`src/rtl/cpu_pkg.sv`:
```
// Shared CPU definitions: register index / data widths and the writeback entry record.
package cpu_pkg;
  localparam int REG_IDX_W = 5;
  localparam int XLEN      = 32;

  localparam logic [REG_IDX_W-1:0] REG_ZERO = 5'd0;

  typedef struct packed {
    logic [REG_IDX_W-1:0] idx;
    logic [XLEN-1:0]      data;
  } wb_entry_t;
endpackage

```
`src/rtl/writeback_queue_if.sv`:
```
// Producer handshakes, register-file write port and decode hazard/forward query of the writeback queue.
// A request transfers on a rising edge where valid && ready; ready never depends on valid.
interface writeback_queue_if #(parameter int DEPTH = 4);
  import cpu_pkg::*;
  localparam int PTR_W = $clog2(DEPTH);

  logic                 alu_valid;
  logic [REG_IDX_W-1:0] alu_idx;
  logic [XLEN-1:0]      alu_data;
  logic                 alu_ready;

  logic                 mem_valid;
  logic [REG_IDX_W-1:0] mem_idx;
  logic [XLEN-1:0]      mem_data;
  logic                 mem_ready;

  logic [REG_IDX_W-1:0] write_idx;
  logic [XLEN-1:0]      write_data;
  logic                 write_enable;

  logic [REG_IDX_W-1:0] read_idx_1;
  logic [REG_IDX_W-1:0] read_idx_2;
  logic                 hazard_1;
  logic                 hazard_2;
  logic                 fwd_valid_1;
  logic                 fwd_valid_2;
  logic [XLEN-1:0]      fwd_data_1;
  logic [XLEN-1:0]      fwd_data_2;

  logic [PTR_W:0]       count;

  modport master (
    output alu_valid, alu_idx, alu_data, input alu_ready,
    output mem_valid, mem_idx, mem_data, input mem_ready,
    input  write_idx, write_data, write_enable,
    output read_idx_1, read_idx_2,
    input  hazard_1, hazard_2, fwd_valid_1, fwd_valid_2, fwd_data_1, fwd_data_2,
    input  count
  );

  modport slave (
    input  alu_valid, alu_idx, alu_data, output alu_ready,
    input  mem_valid, mem_idx, mem_data, output mem_ready,
    output write_idx, write_data, write_enable,
    input  read_idx_1, read_idx_2,
    output hazard_1, hazard_2, fwd_valid_1, fwd_valid_2, fwd_data_1, fwd_data_2,
    output count
  );
endinterface

```
`src/rtl/wb_match_search.sv`:
```
// Per-read-port search of queued writes: hit if any pending write targets read_idx; with
// WRITEBACK_QUEUE_FORWARD_EN, also returns data of the youngest match (queue before output register).
module wb_match_search
  import cpu_pkg::*;
#(
  parameter int  DEPTH = 4,
  localparam int PTR_W = $clog2(DEPTH)
) (
  input  wb_entry_t [DEPTH-1:0] entries,
  input  logic [DEPTH-1:0]      entry_valid,
  input  logic [PTR_W-1:0]      head,
  input  wb_entry_t             out_entry,
  input  logic                  out_valid,
  input  logic [REG_IDX_W-1:0]  read_idx,
  output logic                  hit,
  output logic [XLEN-1:0]       data
);
  logic [DEPTH-1:0] entry_hit;
  logic             out_hit;

  always_comb begin
    entry_hit = '0;
    for (int i = 0; i < DEPTH; i++) begin
      entry_hit[i] = entry_valid[i] && (entries[i].idx == read_idx);
    end
  end

  assign out_hit = out_valid && (out_entry.idx == read_idx);
  assign hit     = (read_idx != REG_ZERO) && (|entry_hit || out_hit);

`ifdef WRITEBACK_QUEUE_FORWARD_EN
  logic [PTR_W-1:0] slot;

  // Walk oldest to youngest so the last match seen wins; the output register is older than any entry.
  always_comb begin
    data = '0;
    slot = head;
    if (out_hit) data = out_entry.data;
    for (int i = 0; i < DEPTH; i++) begin
      slot = head + PTR_W'(i);
      if (entry_hit[slot]) data = entries[slot].data;
    end
    if (!hit) data = '0;
  end
`else
  logic unused_search;
  assign unused_search = ^{head, entries};
  assign data = '0;
`endif
endmodule

```
`src/rtl/writeback_queue.sv`:
```
// In-order writeback queue merging ALU and load results into one register-file write port.
// Optional forwarding of pending write data is enabled by defining WRITEBACK_QUEUE_FORWARD_EN.
module writeback_queue
  import cpu_pkg::*;
#(
  parameter int DEPTH = 4
) (
  input logic              clk,
  input logic              rst_n,
  writeback_queue_if.slave wb
);
  localparam int PTR_W = $clog2(DEPTH);
  localparam logic [PTR_W:0] MEM_LIMIT = (PTR_W+1)'(DEPTH);
  localparam logic [PTR_W:0] ALU_LIMIT = (PTR_W+1)'(DEPTH - 1);

  wb_entry_t [DEPTH-1:0] entries;
  logic [DEPTH-1:0]      entry_valid;
  logic [DEPTH-1:0]      valid_next;
  logic [PTR_W-1:0]      head;
  logic [PTR_W-1:0]      tail;
  logic [PTR_W-1:0]      alu_slot;
  logic [PTR_W:0]        count;
  wb_entry_t             out_entry;
  logic                  out_valid;

  logic mem_fire, alu_fire, mem_store, alu_store, deq;

  // The ALU path stops one slot early so a returning load always has room.
  assign wb.mem_ready = (count < MEM_LIMIT);
  assign wb.alu_ready = (count < ALU_LIMIT);

  assign mem_fire  = wb.mem_valid && wb.mem_ready;
  assign alu_fire  = wb.alu_valid && wb.alu_ready;
  assign mem_store = mem_fire && (wb.mem_idx != REG_ZERO);
  assign alu_store = alu_fire && (wb.alu_idx != REG_ZERO);
  assign deq       = (count != '0);
  assign alu_slot  = tail + PTR_W'(mem_store);

  always_comb begin
    valid_next = entry_valid;
    if (deq)       valid_next[head]     = 1'b0;
    if (mem_store) valid_next[tail]     = 1'b1;
    if (alu_store) valid_next[alu_slot] = 1'b1;
  end

  // Payload storage carries no reset; occupancy is tracked by entry_valid and the pointers.
  always_ff @(posedge clk) begin
    if (mem_store) entries[tail]     <= {wb.mem_idx, wb.mem_data};
    if (alu_store) entries[alu_slot] <= {wb.alu_idx, wb.alu_data};
  end

  always_ff @(posedge clk or negedge rst_n) begin
    if (!rst_n) begin
      head        <= '0;
      tail        <= '0;
      count       <= '0;
      entry_valid <= '0;
      out_entry   <= '0;
      out_valid   <= 1'b0;
    end else begin
      head        <= head + PTR_W'(deq);
      tail        <= tail + PTR_W'(mem_store) + PTR_W'(alu_store);
      count       <= count + (PTR_W+1)'(mem_store) + (PTR_W+1)'(alu_store) - (PTR_W+1)'(deq);
      entry_valid <= valid_next;
      out_valid   <= deq;
      if (deq) out_entry <= entries[head];
    end
  end

  assign wb.write_enable = out_valid;
  assign wb.write_idx    = out_entry.idx;
  assign wb.write_data   = out_entry.data;
  assign wb.count        = count;

  logic            hit_1, hit_2;
  logic [XLEN-1:0] search_data_1, search_data_2;

  wb_match_search #(.DEPTH(DEPTH)) u_search_1 (
    .entries     (entries),
    .entry_valid (entry_valid),
    .head        (head),
    .out_entry   (out_entry),
    .out_valid   (out_valid),
    .read_idx    (wb.read_idx_1),
    .hit         (hit_1),
    .data        (search_data_1)
  );

  wb_match_search #(.DEPTH(DEPTH)) u_search_2 (
    .entries     (entries),
    .entry_valid (entry_valid),
    .head        (head),
    .out_entry   (out_entry),
    .out_valid   (out_valid),
    .read_idx    (wb.read_idx_2),
    .hit         (hit_2),
    .data        (search_data_2)
  );

  assign wb.hazard_1 = hit_1;
  assign wb.hazard_2 = hit_2;

`ifdef WRITEBACK_QUEUE_FORWARD_EN
  assign wb.fwd_valid_1 = hit_1;
  assign wb.fwd_valid_2 = hit_2;
  assign wb.fwd_data_1  = search_data_1;
  assign wb.fwd_data_2  = search_data_2;
`else
  logic unused_fwd;
  assign unused_fwd     = ^{search_data_1, search_data_2};
  assign wb.fwd_valid_1 = 1'b0;
  assign wb.fwd_valid_2 = 1'b0;
  assign wb.fwd_data_1  = '0;
  assign wb.fwd_data_2  = '0;
`endif
endmodule

```
`src/flat_wrapper.sv`:
```
// flat-port wrapper written by rule: the top's interface ports become plain ports
module writeback_queue_flat import cpu_pkg::*;
#(
  parameter int DEPTH = 4
)
  (clk, rst_n, wb_alu_valid, wb_alu_idx, wb_alu_data, wb_alu_ready, wb_mem_valid, wb_mem_idx, wb_mem_data, wb_mem_ready, wb_write_idx, wb_write_data, wb_write_enable, wb_read_idx_1, wb_read_idx_2, wb_hazard_1, wb_hazard_2, wb_fwd_valid_1, wb_fwd_valid_2, wb_fwd_data_1, wb_fwd_data_2, wb_count);
  writeback_queue_if #(.DEPTH(DEPTH)) wb_i ();
  input logic clk;
  input logic rst_n;
  input wire logic [$bits(wb_i.alu_valid)-1:0] wb_alu_valid;
  input wire logic [$bits(wb_i.alu_idx)-1:0] wb_alu_idx;
  input wire logic [$bits(wb_i.alu_data)-1:0] wb_alu_data;
  output wire logic [$bits(wb_i.alu_ready)-1:0] wb_alu_ready;
  input wire logic [$bits(wb_i.mem_valid)-1:0] wb_mem_valid;
  input wire logic [$bits(wb_i.mem_idx)-1:0] wb_mem_idx;
  input wire logic [$bits(wb_i.mem_data)-1:0] wb_mem_data;
  output wire logic [$bits(wb_i.mem_ready)-1:0] wb_mem_ready;
  output wire logic [$bits(wb_i.write_idx)-1:0] wb_write_idx;
  output wire logic [$bits(wb_i.write_data)-1:0] wb_write_data;
  output wire logic [$bits(wb_i.write_enable)-1:0] wb_write_enable;
  input wire logic [$bits(wb_i.read_idx_1)-1:0] wb_read_idx_1;
  input wire logic [$bits(wb_i.read_idx_2)-1:0] wb_read_idx_2;
  output wire logic [$bits(wb_i.hazard_1)-1:0] wb_hazard_1;
  output wire logic [$bits(wb_i.hazard_2)-1:0] wb_hazard_2;
  output wire logic [$bits(wb_i.fwd_valid_1)-1:0] wb_fwd_valid_1;
  output wire logic [$bits(wb_i.fwd_valid_2)-1:0] wb_fwd_valid_2;
  output wire logic [$bits(wb_i.fwd_data_1)-1:0] wb_fwd_data_1;
  output wire logic [$bits(wb_i.fwd_data_2)-1:0] wb_fwd_data_2;
  output wire logic [$bits(wb_i.count)-1:0] wb_count;
  assign wb_i.alu_valid = wb_alu_valid;
  assign wb_i.alu_idx = wb_alu_idx;
  assign wb_i.alu_data = wb_alu_data;
  assign wb_alu_ready = wb_i.alu_ready;
  assign wb_i.mem_valid = wb_mem_valid;
  assign wb_i.mem_idx = wb_mem_idx;
  assign wb_i.mem_data = wb_mem_data;
  assign wb_mem_ready = wb_i.mem_ready;
  assign wb_write_idx = wb_i.write_idx;
  assign wb_write_data = wb_i.write_data;
  assign wb_write_enable = wb_i.write_enable;
  assign wb_i.read_idx_1 = wb_read_idx_1;
  assign wb_i.read_idx_2 = wb_read_idx_2;
  assign wb_hazard_1 = wb_i.hazard_1;
  assign wb_hazard_2 = wb_i.hazard_2;
  assign wb_fwd_valid_1 = wb_i.fwd_valid_1;
  assign wb_fwd_valid_2 = wb_i.fwd_valid_2;
  assign wb_fwd_data_1 = wb_i.fwd_data_1;
  assign wb_fwd_data_2 = wb_i.fwd_data_2;
  assign wb_count = wb_i.count;
  writeback_queue #(.DEPTH(DEPTH)) u_core (.clk(clk), .rst_n(rst_n), .wb(wb_i));
endmodule
```
`config.mk`:
```
export PLATFORM = asap7
export DESIGN_NAME = writeback_queue_flat
export DESIGN_NICKNAME = d
export VERILOG_FILES = /design/src/rtl/cpu_pkg.sv /design/src/rtl/writeback_queue_if.sv /design/src/rtl/wb_match_search.sv /design/src/rtl/writeback_queue.sv /design/src/flat_wrapper.sv
export SDC_FILE = /design/constraint.sdc
export NUM_CORES = 1
export LEC_CHECK = 0
export BUFFER_PORTS_ARGS = -buffer_cell BUFx4_ASAP7_75t_R
export CORE_MARGIN = 1
export CORE_UTILIZATION = 51
export CORNER = BC
export CTS_CLUSTER_DIAMETER = 20
export CTS_CLUSTER_SIZE = 12
export DETAILED_ROUTE_END_ITERATION = 7
export HOLD_SLACK_MARGIN = 12.0
export MAX_ROUTING_LAYER = M5
export PLACE_DENSITY_LB_ADDON = 0.08
export SYNTH_ARGS = -nofsm -noshare
export SYNTH_HDL_FRONTEND = slang
export SYNTH_SLANG_ARGS = --single-unit
```
`constraint.sdc`:
```
# times in ps, capacitances in fF
create_clock -name clk -period 210 [get_ports clk]
set_input_delay 31.5 -clock clk [delete_from_list [all_inputs] [get_ports clk]]
set_output_delay 31.5 -clock clk [all_outputs]
set_load 5 [all_outputs]
```
==> flow_summary.toml, run 1 <==
[clocking]
clk_path_buf_depth = 2
clockRootBuffer = "BUFx4"
cts_buffers = 17
htree_num_levels = 4
clkSlewWorstSetupHoldPaths_ps = 17
cts_tree = "done"
clock-sinks = 197
clk_latency_ps = 65

[floorplan]
die_y_um = 20.2
start_util = 0.515
core_um2 = 329
die_area_um2 = 410
num_rows = 67
die_w_um = 20.2
io_pins = 199

[worst_setup_path]
crit_arrival_ps = 237
worst_setup_path_start_kind = "register"
crit_slowest_cell = "DFFHQNx1"
reg2reg_from = "u_core.wb.count[2]"
required_ps = 179
path_class = "register to primary output"
cp-end-kind = "primary output"
startpoint = "u_core.entries[109]"
slowest_delay_ps = 44
cp_max_fo = 2
path_cells = "XNOR2x2 > OR4x1 > OR3x1 > OA211x2 > AOI21x1 > BUFx6f"

[layout]
syn_to_final_growth_pct = 23.9
finalInstanceArea_um2 = 210
final_cell_mix = "191 x OA211x2, 189 x NAND2x1, 161 x INVx1"
final_core_util = 0.638
layout-drive-gt1-share = 0.461
insertedDiodeCount = 0
nFillCells = 1825
final_common_cell = "OA211x2"
num-nets-final = 1815

[grt]
grt_use_total = 0.159
grt_max_degree = 52
grt_overflow = 0
grt_pass1_vias = 12288
grt_pass1_wl_mm = 6.37

[sta]
setup_viol_count_final = 23
finalCriticalPeriod_ps = 268
layout_setup_ws_ps = -58.2
finalHoldViolCount = 0
slew_headroom = 0.387
rsz0062_at_grt = "yes"
fmax_ghz = 3.73
finClkSkew_ps = 4.57
period_share = 1.28
drv_slew = 0
worst_pin_slew_ps = 196

[yosys]
yosysTopAreaCellShare = 0.254
yosys_warnings = 1
ys_top_cells_by_area = "DFFHQNx1 25%, OA211x2 13%, DFFASRHQNx1 11%"
ys.flop_type = "DFFHQNx1"
synth_area_per_cell_um2 = 0.124
synth-seq-area-share = 0.364
netlist_area_um2 = 170
yosys_register_bits = 197
synth-async-reset-ratio = 0.249
yosysTopAreaCell = "DFFHQNx1"
synth_cell_types = 38
synthCells = 1372

[placed_design]
portBuffers = 132
dpl.hpwl_mm = 2.82
post-place-ws_ps = -17.7
placed_cell_area_um2 = 191
gp_congestion = 0.620

[detailed_routing]
post-route-drc-count = 0
ant_nets = 0
vias_per_cell = 7.26
drt_iter0_markers = 272
routedWlPerCell_um = 2.26
firstDrtPassIters = 4
wirelength_mm = 4.23
vias = 13607

[power_and_ir_drop]
ir_drop_mv = 13.3
p_leak_uw = 0.133
power_density_nw_per_um2 = 52000
p_total_uw = 10900

[outcome]
violations = "setup timing"
status = "complete, but fails checks"

[job]
cap_violations = 0

[min_path]
hp-class = "primary input to register"
hp-start = "wb_mem_data[26]"
cell usage after synthesis (6+ instances only):
cell	count
OA211x2	191
NAND2x1	189
BUFx2	167
INVx1	164
DFFHQNx1	148
AOI21x1	113
OR3x1	80
OA21x2	79
DFFASRHQNx1	49
AND2x2	42
NOR2x1	42
XNOR2x2	30
XOR2x2	13
AND3x1	11
AO21x1	8
OR4x1	6
registers in the layout (all words and copies together) (netlist names):
name and cells:
u_core.wb.write_enable 1, u_core.wb.count 3, u_core.entry_valid 4, u_core.wb.write_data 32, u_core.head 2, u_core.tail 2, u_core.entries 148, u_core.wb.write_idx 5
critical path, delay by kind of cell, from the launching register on:
kind	cells	cell delay, ps
flip-flops	1	44
AND/OR/NAND/NOR	2	46
XOR/XNOR	1	27
AO/OA/AOI/OAI	2	39
buffers and inverters	1	15
path summary, 6_finish.rpt:
kind | slack [ps] | to | cells past startpoint
worst max-delay path | -58 | wb_hazard_2 | 6
worst min-delay path | 14 | u_core.entries[26] | 5
worst max register to register | -3 | u_core.entry_valid[2] | 5
worst min register to register | 49 | u_core.wb.write_data[11] | 2
max in group asynchronous | 133 | u_core.wb.write_data[10] | 3
min in group asynchronous | 32 | u_core.wb.write_idx[2] | 3
power by group:
part	leakage, uW	internal, uW	switching [uW]	total, uW
Sequential	0.0281	2870	514	3380
Clock	0.00545	717	559	1280
Combinational	0.0990	3470	2800	6270
Total	0.133	7050	3870	10900
layer usage:
layer / global-route usage / wire (um) / vias up
M1: - / - / 5135
M2: 0.296 / 1630 / 7454
M3: 0.248 / 2030 / 882
M4: 0.0194 / 440 / 136
M5: 0.0287 / 124 / 0
M6: - / 0 / 0
M7: - / 0 / -
logic make-up (layout without fill, tap and decap cells):
kind of cell	count (synthesis)	count (layout)	synth area share
xor gates and xnor gates	43	43	0.0406
and+or+nand+nor	385	386	0.201
adders and majority gates	2	2	0.00198
DFF	197	197	0.364
other	2	115	0.000516
buffers and inverters	337	590	0.119
AOI/OAI and AO/OA	406	406	0.273
repair_timing:
item,4_1_cts,5_1_grt
hold buffers,140,0
resized for setup,5,35
gates cloned,0,10
setup endpoints to repair,3,85
pin swaps,12,49
setup buffers,1,2
hold endpoints to repair,197,0
final cells by class:
class	instances	area [um2]	share of cell area
multi-input combinational	837	88.8	0.423
clock buffer	25	5.21	0.0248
timing repair buffer	394	37.6	0.179
inverter	164	7.22	0.0343
sequential	197	61.7	0.294
clock inverter	7	0.627	0.00298
tie	115	5.03	0.0239
tap	134	3.91	0.0186
through the flow:
step                      instances  hold slack [ps]  setup TNS, ps
after floorplan                1485             14.6          -2585
after global placement         1688             48.6          -2015
after detailed placement       1688             48.8          -2061
after CTS                      1861             12.7           -119
after global routing           1873             12.1           -474
final                          1873             14.3           -138
No activity file was read; power rests on OpenSTA's default activity.
==> run 2: changes to the inputs <==
--- a/config.mk
+++ b/config.mk
@@ -15,6 +15,7 @@
 export HOLD_SLACK_MARGIN = 12.0
 export MAX_ROUTING_LAYER = M5
 export PLACE_DENSITY_LB_ADDON = 0.08
+export SETUP_SLACK_MARGIN = 30.0
 export SYNTH_ARGS = -nofsm -noshare
 export SYNTH_HDL_FRONTEND = slang
 export SYNTH_SLANG_ARGS = --single-unit
==> flow_summary.toml, run 2 (synthesis gave the netlist of run 1 again) <==
[clocking]
cts_tree = "done"
clock-sinks = 197
htree_num_levels = 4
clk_path_buf_depth = 2
clkSlewWorstSetupHoldPaths_ps = 14
clockRootBuffer = "BUFx4"
clk_latency_ps = 66
cts_buffers = 17

[sta]
finalHoldViolCount = 0
worst_pin_slew_ps = 206
rsz0062_at_grt = "yes"
setup_viol_count_final = 130
finClkSkew_ps = 5.03
period_share = 1.30
finalCriticalPeriod_ps = 273
layout_setup_ws_ps = -62.8
drv_slew = 0
fmax_ghz = 3.67
slew_headroom = 0.356

[layout]
stdcell_count = 1945
syn_to_final_growth_pct = 32.7
finalInstanceArea_um2 = 225
final_cell_mix = "191 x OA211x2, 186 x NAND2x1, 154 x INVx1"
largest_reg_flops = 148
layout-drive-gt1-share = 0.491
largest-register = "u_core.entries"
ff_latch_area_um2 = 61.7
multi_input_area_um2 = 90.4
num-nets-final = 1888
insertedDiodeCount = 0
nFillCells = 1766
final_common_cell = "OA211x2"

[min_path]
hold_depth = 5
hp-class = "primary input to register"

[placed_design]
dp_cells = 1680
gp_congestion = 0.591
portBuffers = 132
placed_cell_area_um2 = 190
dpl.hpwl_mm = 2.77

[worst_setup_path]
path_buf_inv = 1
path_class = "register to primary output"
r2r-end = "u_core.entries[8]"
worst_setup_path_start_kind = "register"
startpoint = "u_core.wb.write_idx[0]"
crit_path_end = "wb_hazard_2"
r2r_cells = 9
path_cells = "XNOR2x2 > OR4x1 > OR3x1 > OA211x2 > AOI21x1 > BUFx6f"
cp-end-kind = "primary output"
slowest_delay_ps = 46
cp_max_fo = 2
crit_slowest_cell = "DFFASRHQNx1"
reg2reg_slack_ps = -14
cp.depth = 6
cp_top_family = "simple AND/OR/NAND/NOR gates"
reg2reg_from = "u_core.wb.count[2]"
crit_arrival_ps = 241
required_ps = 179

[detailed_routing]
post-route-drc-count = 0
drt_iter0_markers = 305
firstDrtPassIters = 4
routedWlPerCell_um = 2.36
wirelength_mm = 4.58
vias_per_cell = 7.34
ant_nets = 0
vias = 14286

[floorplan]
die_area_um2 = 410
core_um2 = 329
die_y_um = 20.2
num_rows = 67
start_util = 0.515
die_w_um = 20.2
io_pins = 199

[grt]
grt_overflow = 0
grt_use_total = 0.163
grt_max_degree = 50
grt_pass1_vias = 12674
grt_pass1_wl_mm = 6.56

[power_and_ir_drop]
ir_drop_mv = 13.9
p_total_uw = 11600
p_leak_uw = 0.153
power_density_nw_per_um2 = 51600

[outcome]
status = "complete, but fails checks"
violations = "setup timing"

[job]
cap_violations = 0
## run 2: worst min path at each step
stage / from / endpoint / slack (ps)
3_5_place_dp: u_core.wb.write_data[7] / u_core.wb.write_data[7] / 49
3_3_place_gp: u_core.wb.write_data[22] / u_core.wb.write_data[22] / 49
4_1_cts: wb_alu_data[28] / u_core.entries[28] / 12
2_1_floorplan: rst_n / u_core.entry_valid[0] / 15
6_report: wb_mem_data[7] / u_core.entries[81] / 15
5_1_grt: wb_mem_data[23] / u_core.entries[23] / 12
## run 2: final cells by class
type                    count  share of cell area
inverters                 164              0.0332
flip-flops and latches    197               0.274
tie cells                 115              0.0223
multi-input cells         837               0.401
well taps                 134              0.0173
clock buffers              26              0.0225
clock inverters             5             0.00181
repair buffers            467               0.227
## run 2: stage by stage
step	setup slack, ps	utilization	setup TNS [ps]	hold slack [ps]
after floorplan	-26.5	-	-2584	14.6
after global placement	-21.2	0.578	-2636	48.6
after detailed placement	-21.3	0.578	-2617	48.9
after CTS	-64.6	0.652	-188	12.0
after global routing	-71.3	0.684	-1677	12.5
final	-62.8	0.684	-966	15.4
## run 2: per-layer routing
layer | global-route usage | up-vias | routed length, um
M6 | - | 0 | 0
M1 | - | 5281 | -
M3 | 0.264 | 954 | 2310
M7 | - | - | 0
M4 | 0.0231 | 133 | 455
M2 | 0.293 | 7918 | 1690
M5 | 0.0277 | 0 | 121
## run 2: worst reg2reg max path, stage delays in order, from the launching register on
cell         delay, ps
DFFASRHQNx1         44
BUFx3               16
AND2x4              17
BUFx6f              15
AND3x4              24
AOI22x1             25
BUFx6f              22
BUFx6f              13
OA211x2             30
AOI21x1              9
## run 2: where the power goes
group | switching [uW] | internal [uW] | leakage (uW)
clock network | 534 | 683 | 0.00509
registers | 535 | 2870 | 0.0281
logic | 3010 | 3980 | 0.119
## run 2: what timing repair did
action,CTS,global route
hold buffers,139,3
cloned,20,20
pin swaps,57,75
setup endpoints to repair,207,194
gates resized for setup,116,118
hold endpoints to repair,197,4
setup buffers,24,28
==> run 3: changes to the inputs <==
--- a/config.mk
+++ b/config.mk
@@ -5,6 +5,7 @@
 export SDC_FILE = /design/constraint.sdc
 export NUM_CORES = 1
 export LEC_CHECK = 0
+export ABC_AREA = 1
 export BUFFER_PORTS_ARGS = -buffer_cell BUFx4_ASAP7_75t_R
 export CORE_MARGIN = 1
 export CORE_UTILIZATION = 51
==> flow_summary.toml, run 3 <==
[outcome]
status = "complete, but fails checks"
violations = "setup timing"

[power_and_ir_drop]
seqPwrFrac = 0.199
power_density_nw_per_um2 = 51600
p_int_uw = 8950
p_leak_uw = 0.222
pwr-share-clk = 0.101
p_sw_uw = 6950
combPwrFrac = 0.701
swShare = 0.437
ir_drop_mv = 23.9

[yosys]
yosys_register_bits = 197
synth_area_per_cell_um2 = 0.118
yosysTopAreaCellShare = 0.186
yosysMostFrequentCell = "NAND2x1"
yosys_warnings = 1
yosysTopAreaCell = "DFFHQNx1"
synth-async-reset-ratio = 0.249
synth_compound_area_frac = 0.184
ys.flop_type = "DFFHQNx1"
synthCells = 1962
synth_comb_area_leader = "simple AND/OR/NAND/NOR gates"
yosys-top-cells-count = "454 x NAND2x1, 277 x INVx1, 228 x NAND3x1"
ys_top_cells_by_area = "DFFHQNx1 19%, NAND2x1 17%, NAND3x1 16%"
synthAdderAreaFrac = 0.00145
synth-seq-area-share = 0.266
netlist_area_um2 = 232
synth_cell_types = 32
synth-xor-area-share = 0.0367
synth-simple-area-share = 0.379

[worst_setup_path]
path_class = "register to register"
crit_slowest_cell = "OR4x1"
crit_top_cell = "NAND2x1"
worst_setup_path_start_kind = "register"
cp_max_fo = 78
path_cells = "INVx3 > BUFx24 > OR4x1 > OAI21x1 > NAND2x1 > NAND2x1"
slowest_delay_ps = 56
cp_top_family = "simple AND/OR/NAND/NOR gates"
cp-end-kind = "register"
path_buf_inv = 2
crit_arrival_ps = 313
required_ps = 261

[clocking]
clockRootBuffer = "BUFx8"
htree_num_levels = 4
cts_buffers = 17
clock-sinks = 197
clk_latency_ps = 64
clkSlewWorstSetupHoldPaths_ps = 16
clk_path_buf_depth = 2
cts_tree = "done"

[detailed_routing]
vias = 18077
wirelength_mm = 6.21
wl_m4_um = 614
vias_per_cell = 7.28
wl_m2_mm = 2.33
routedWlPerCell_um = 2.50
post-route-drc-count = 0
firstDrtPassIters = 6
top_layer = "M5"
wl_m3_mm = 3.12
ant_nets = 0
drt_iter0_markers = 307

[min_path]
hp-class = "primary input to register"

[sta]
setup_viol_count_final = 155
worst_pin_slew_ps = 219
rsz0062_at_grt = "yes"
period_share = 1.25
finalCriticalPeriod_ps = 262
slew_headroom = 0.315
finClkSkew_ps = 4.97
finalHoldViolCount = 0
layout_setup_ws_ps = -51.7
drv_slew = 0
fmax_ghz = 3.82

[layout]
num-nets-final = 2403
insertedDiodeCount = 0
final_cell_mix = "411 x NAND2x1, 267 x INVx1, 189 x OA21x2"
largest_reg_flops = 148
syn_to_final_growth_pct = 32.8
largest-register = "u_core.entries"
layout-drive-gt1-share = 0.393
final_core_util = 0.687
nFillCells = 2236
stdcell_count = 2483
final_common_cell = "NAND2x1"

[job]
cap_violations = 0

[floorplan]
num_rows = 78
die_w_um = 23.3
io_pins = 199
die_area_um2 = 544
die_y_um = 23.3
start_util = 0.518
core_um2 = 448

[grt]
grt_use_total = 0.177
grt_pass1_vias = 16348
grt_max_degree = 79
grt_overflow = 0
grt_pass1_wl_mm = 9.11

[placed_design]
dp_cells = 2284
portBuffers = 132
gp_congestion = 0.616
dpl.hpwl_mm = 3.83
[run 3: changes by cell type after synthesis, sizes merged, moves of 59 or more]
cell   before  now
NAND2     189  454
NAND3       2  228
OA211     191    0
OAI21       1  150
INV       164  282
OA21       79  189
AOI21     113    8
OR3        80    0
OR4         7   75
BUF       173  232
[run 3: worst register-to-register path: stages (launching register included)]
cell and delay [ps]:
DFFASRHQNx1 53, INVx3 16, BUFx24 28, OR4x1 125, OAI21x1 8, NAND2x1 11, NAND2x1 10
[run 3: final cells by class]
cell class,count,area (um2),area share
Multi-Input combinational cell,1249,158,0.514
Sequential cell,197,61.7,0.200
Timing Repair Buffer,452,58.2,0.189
Inverter,282,12.7,0.0411
Clock buffer,27,7.25,0.0235
Tie cell,115,5.03,0.0163
Tap cell,156,4.55,0.0148
Clock inverter,5,0.365,0.00118
[run 3: what timing repair did]
item,CTS,global route
hold buffers,77,1
pin swaps,180,131
hold endpoints to repair,138,1
cloned,22,8
setup buffers,42,17
setup endpoints to repair,189,208
resized for setup,284,132
[run 3: per-stage QoR]
| stage | setup slack [ps] | total power [uW] | area [um2] | setup TNS, ps | hold slack (ps) |
|---|---|---|---|---|---|
| 6_report | -51.7 | 15900 | 308 | -2951 | 14.4 |
| 5_1_grt | -48.3 | 16400 | 308 | -4185 | 12.8 |
| 4_1_cts | -44.1 | 15200 | 296 | -2352 | 12.1 |
| 3_5_place_dp | -22.8 | 12000 | 255 | -2689 | 44.8 |
| 3_3_place_gp | -23.1 | 12000 | 255 | -2675 | 44.5 |
| 2_1_floorplan | -32.9 | 10800 | 241 | -4639 | 14.6 |
[run 3: path summary, 6_finish.rpt]
path / start / endpoint / slack (ps) / cells past startpoint
worst min-delay path: wb_mem_data[6] / u_core.entries[6] / 14 / 6
worst max register to register: u_core.tail[1] / u_core.entries[58] / -52 / 6
min in group asynchronous: rst_n / u_core.entry_valid[3] / 17 / 5
worst max-delay path: u_core.tail[1] / u_core.entries[58] / -52 / 6
worst min register to register: u_core.entries[8] / u_core.entries[8] / 43 / 3
max in group asynchronous: rst_n / u_core.wb.write_idx[4] / 101 / 5
[run 3: cells by family after synthesis]
family                     after synthesis
other                                    2
adders and majority gates                2
AOI/OAI and AO/OA                      397
and+or+nand+nor                        797
DFF                                    197
xor gates and xnor gates                53
buffers and inverters                  514
[run 3: layer usage]
| layer | vias to the layer above | track usage |
|---|---|---|
| M5 | 0 | 0.0257 |
| M1 | 6678 | - |
| M2 | 10113 | 0.327 |
| M6 | 0 | - |
| M3 | 1140 | 0.278 |
| M4 | 146 | 0.0292 |
| M7 | - | - |
[run 3: power groups by stage]
stage / Combinational (uW) / Clock (uW) / Sequential [uW]
after CTS: 10400 / 1620 / 3150
after global placement: 8790 / 0 / 3190
after global routing: 11500 / 1660 / 3190
final: 11100 / 1600 / 3160
after floorplan: 7610 / 0 / 3170
after detailed placement: 8830 / 0 / 3200
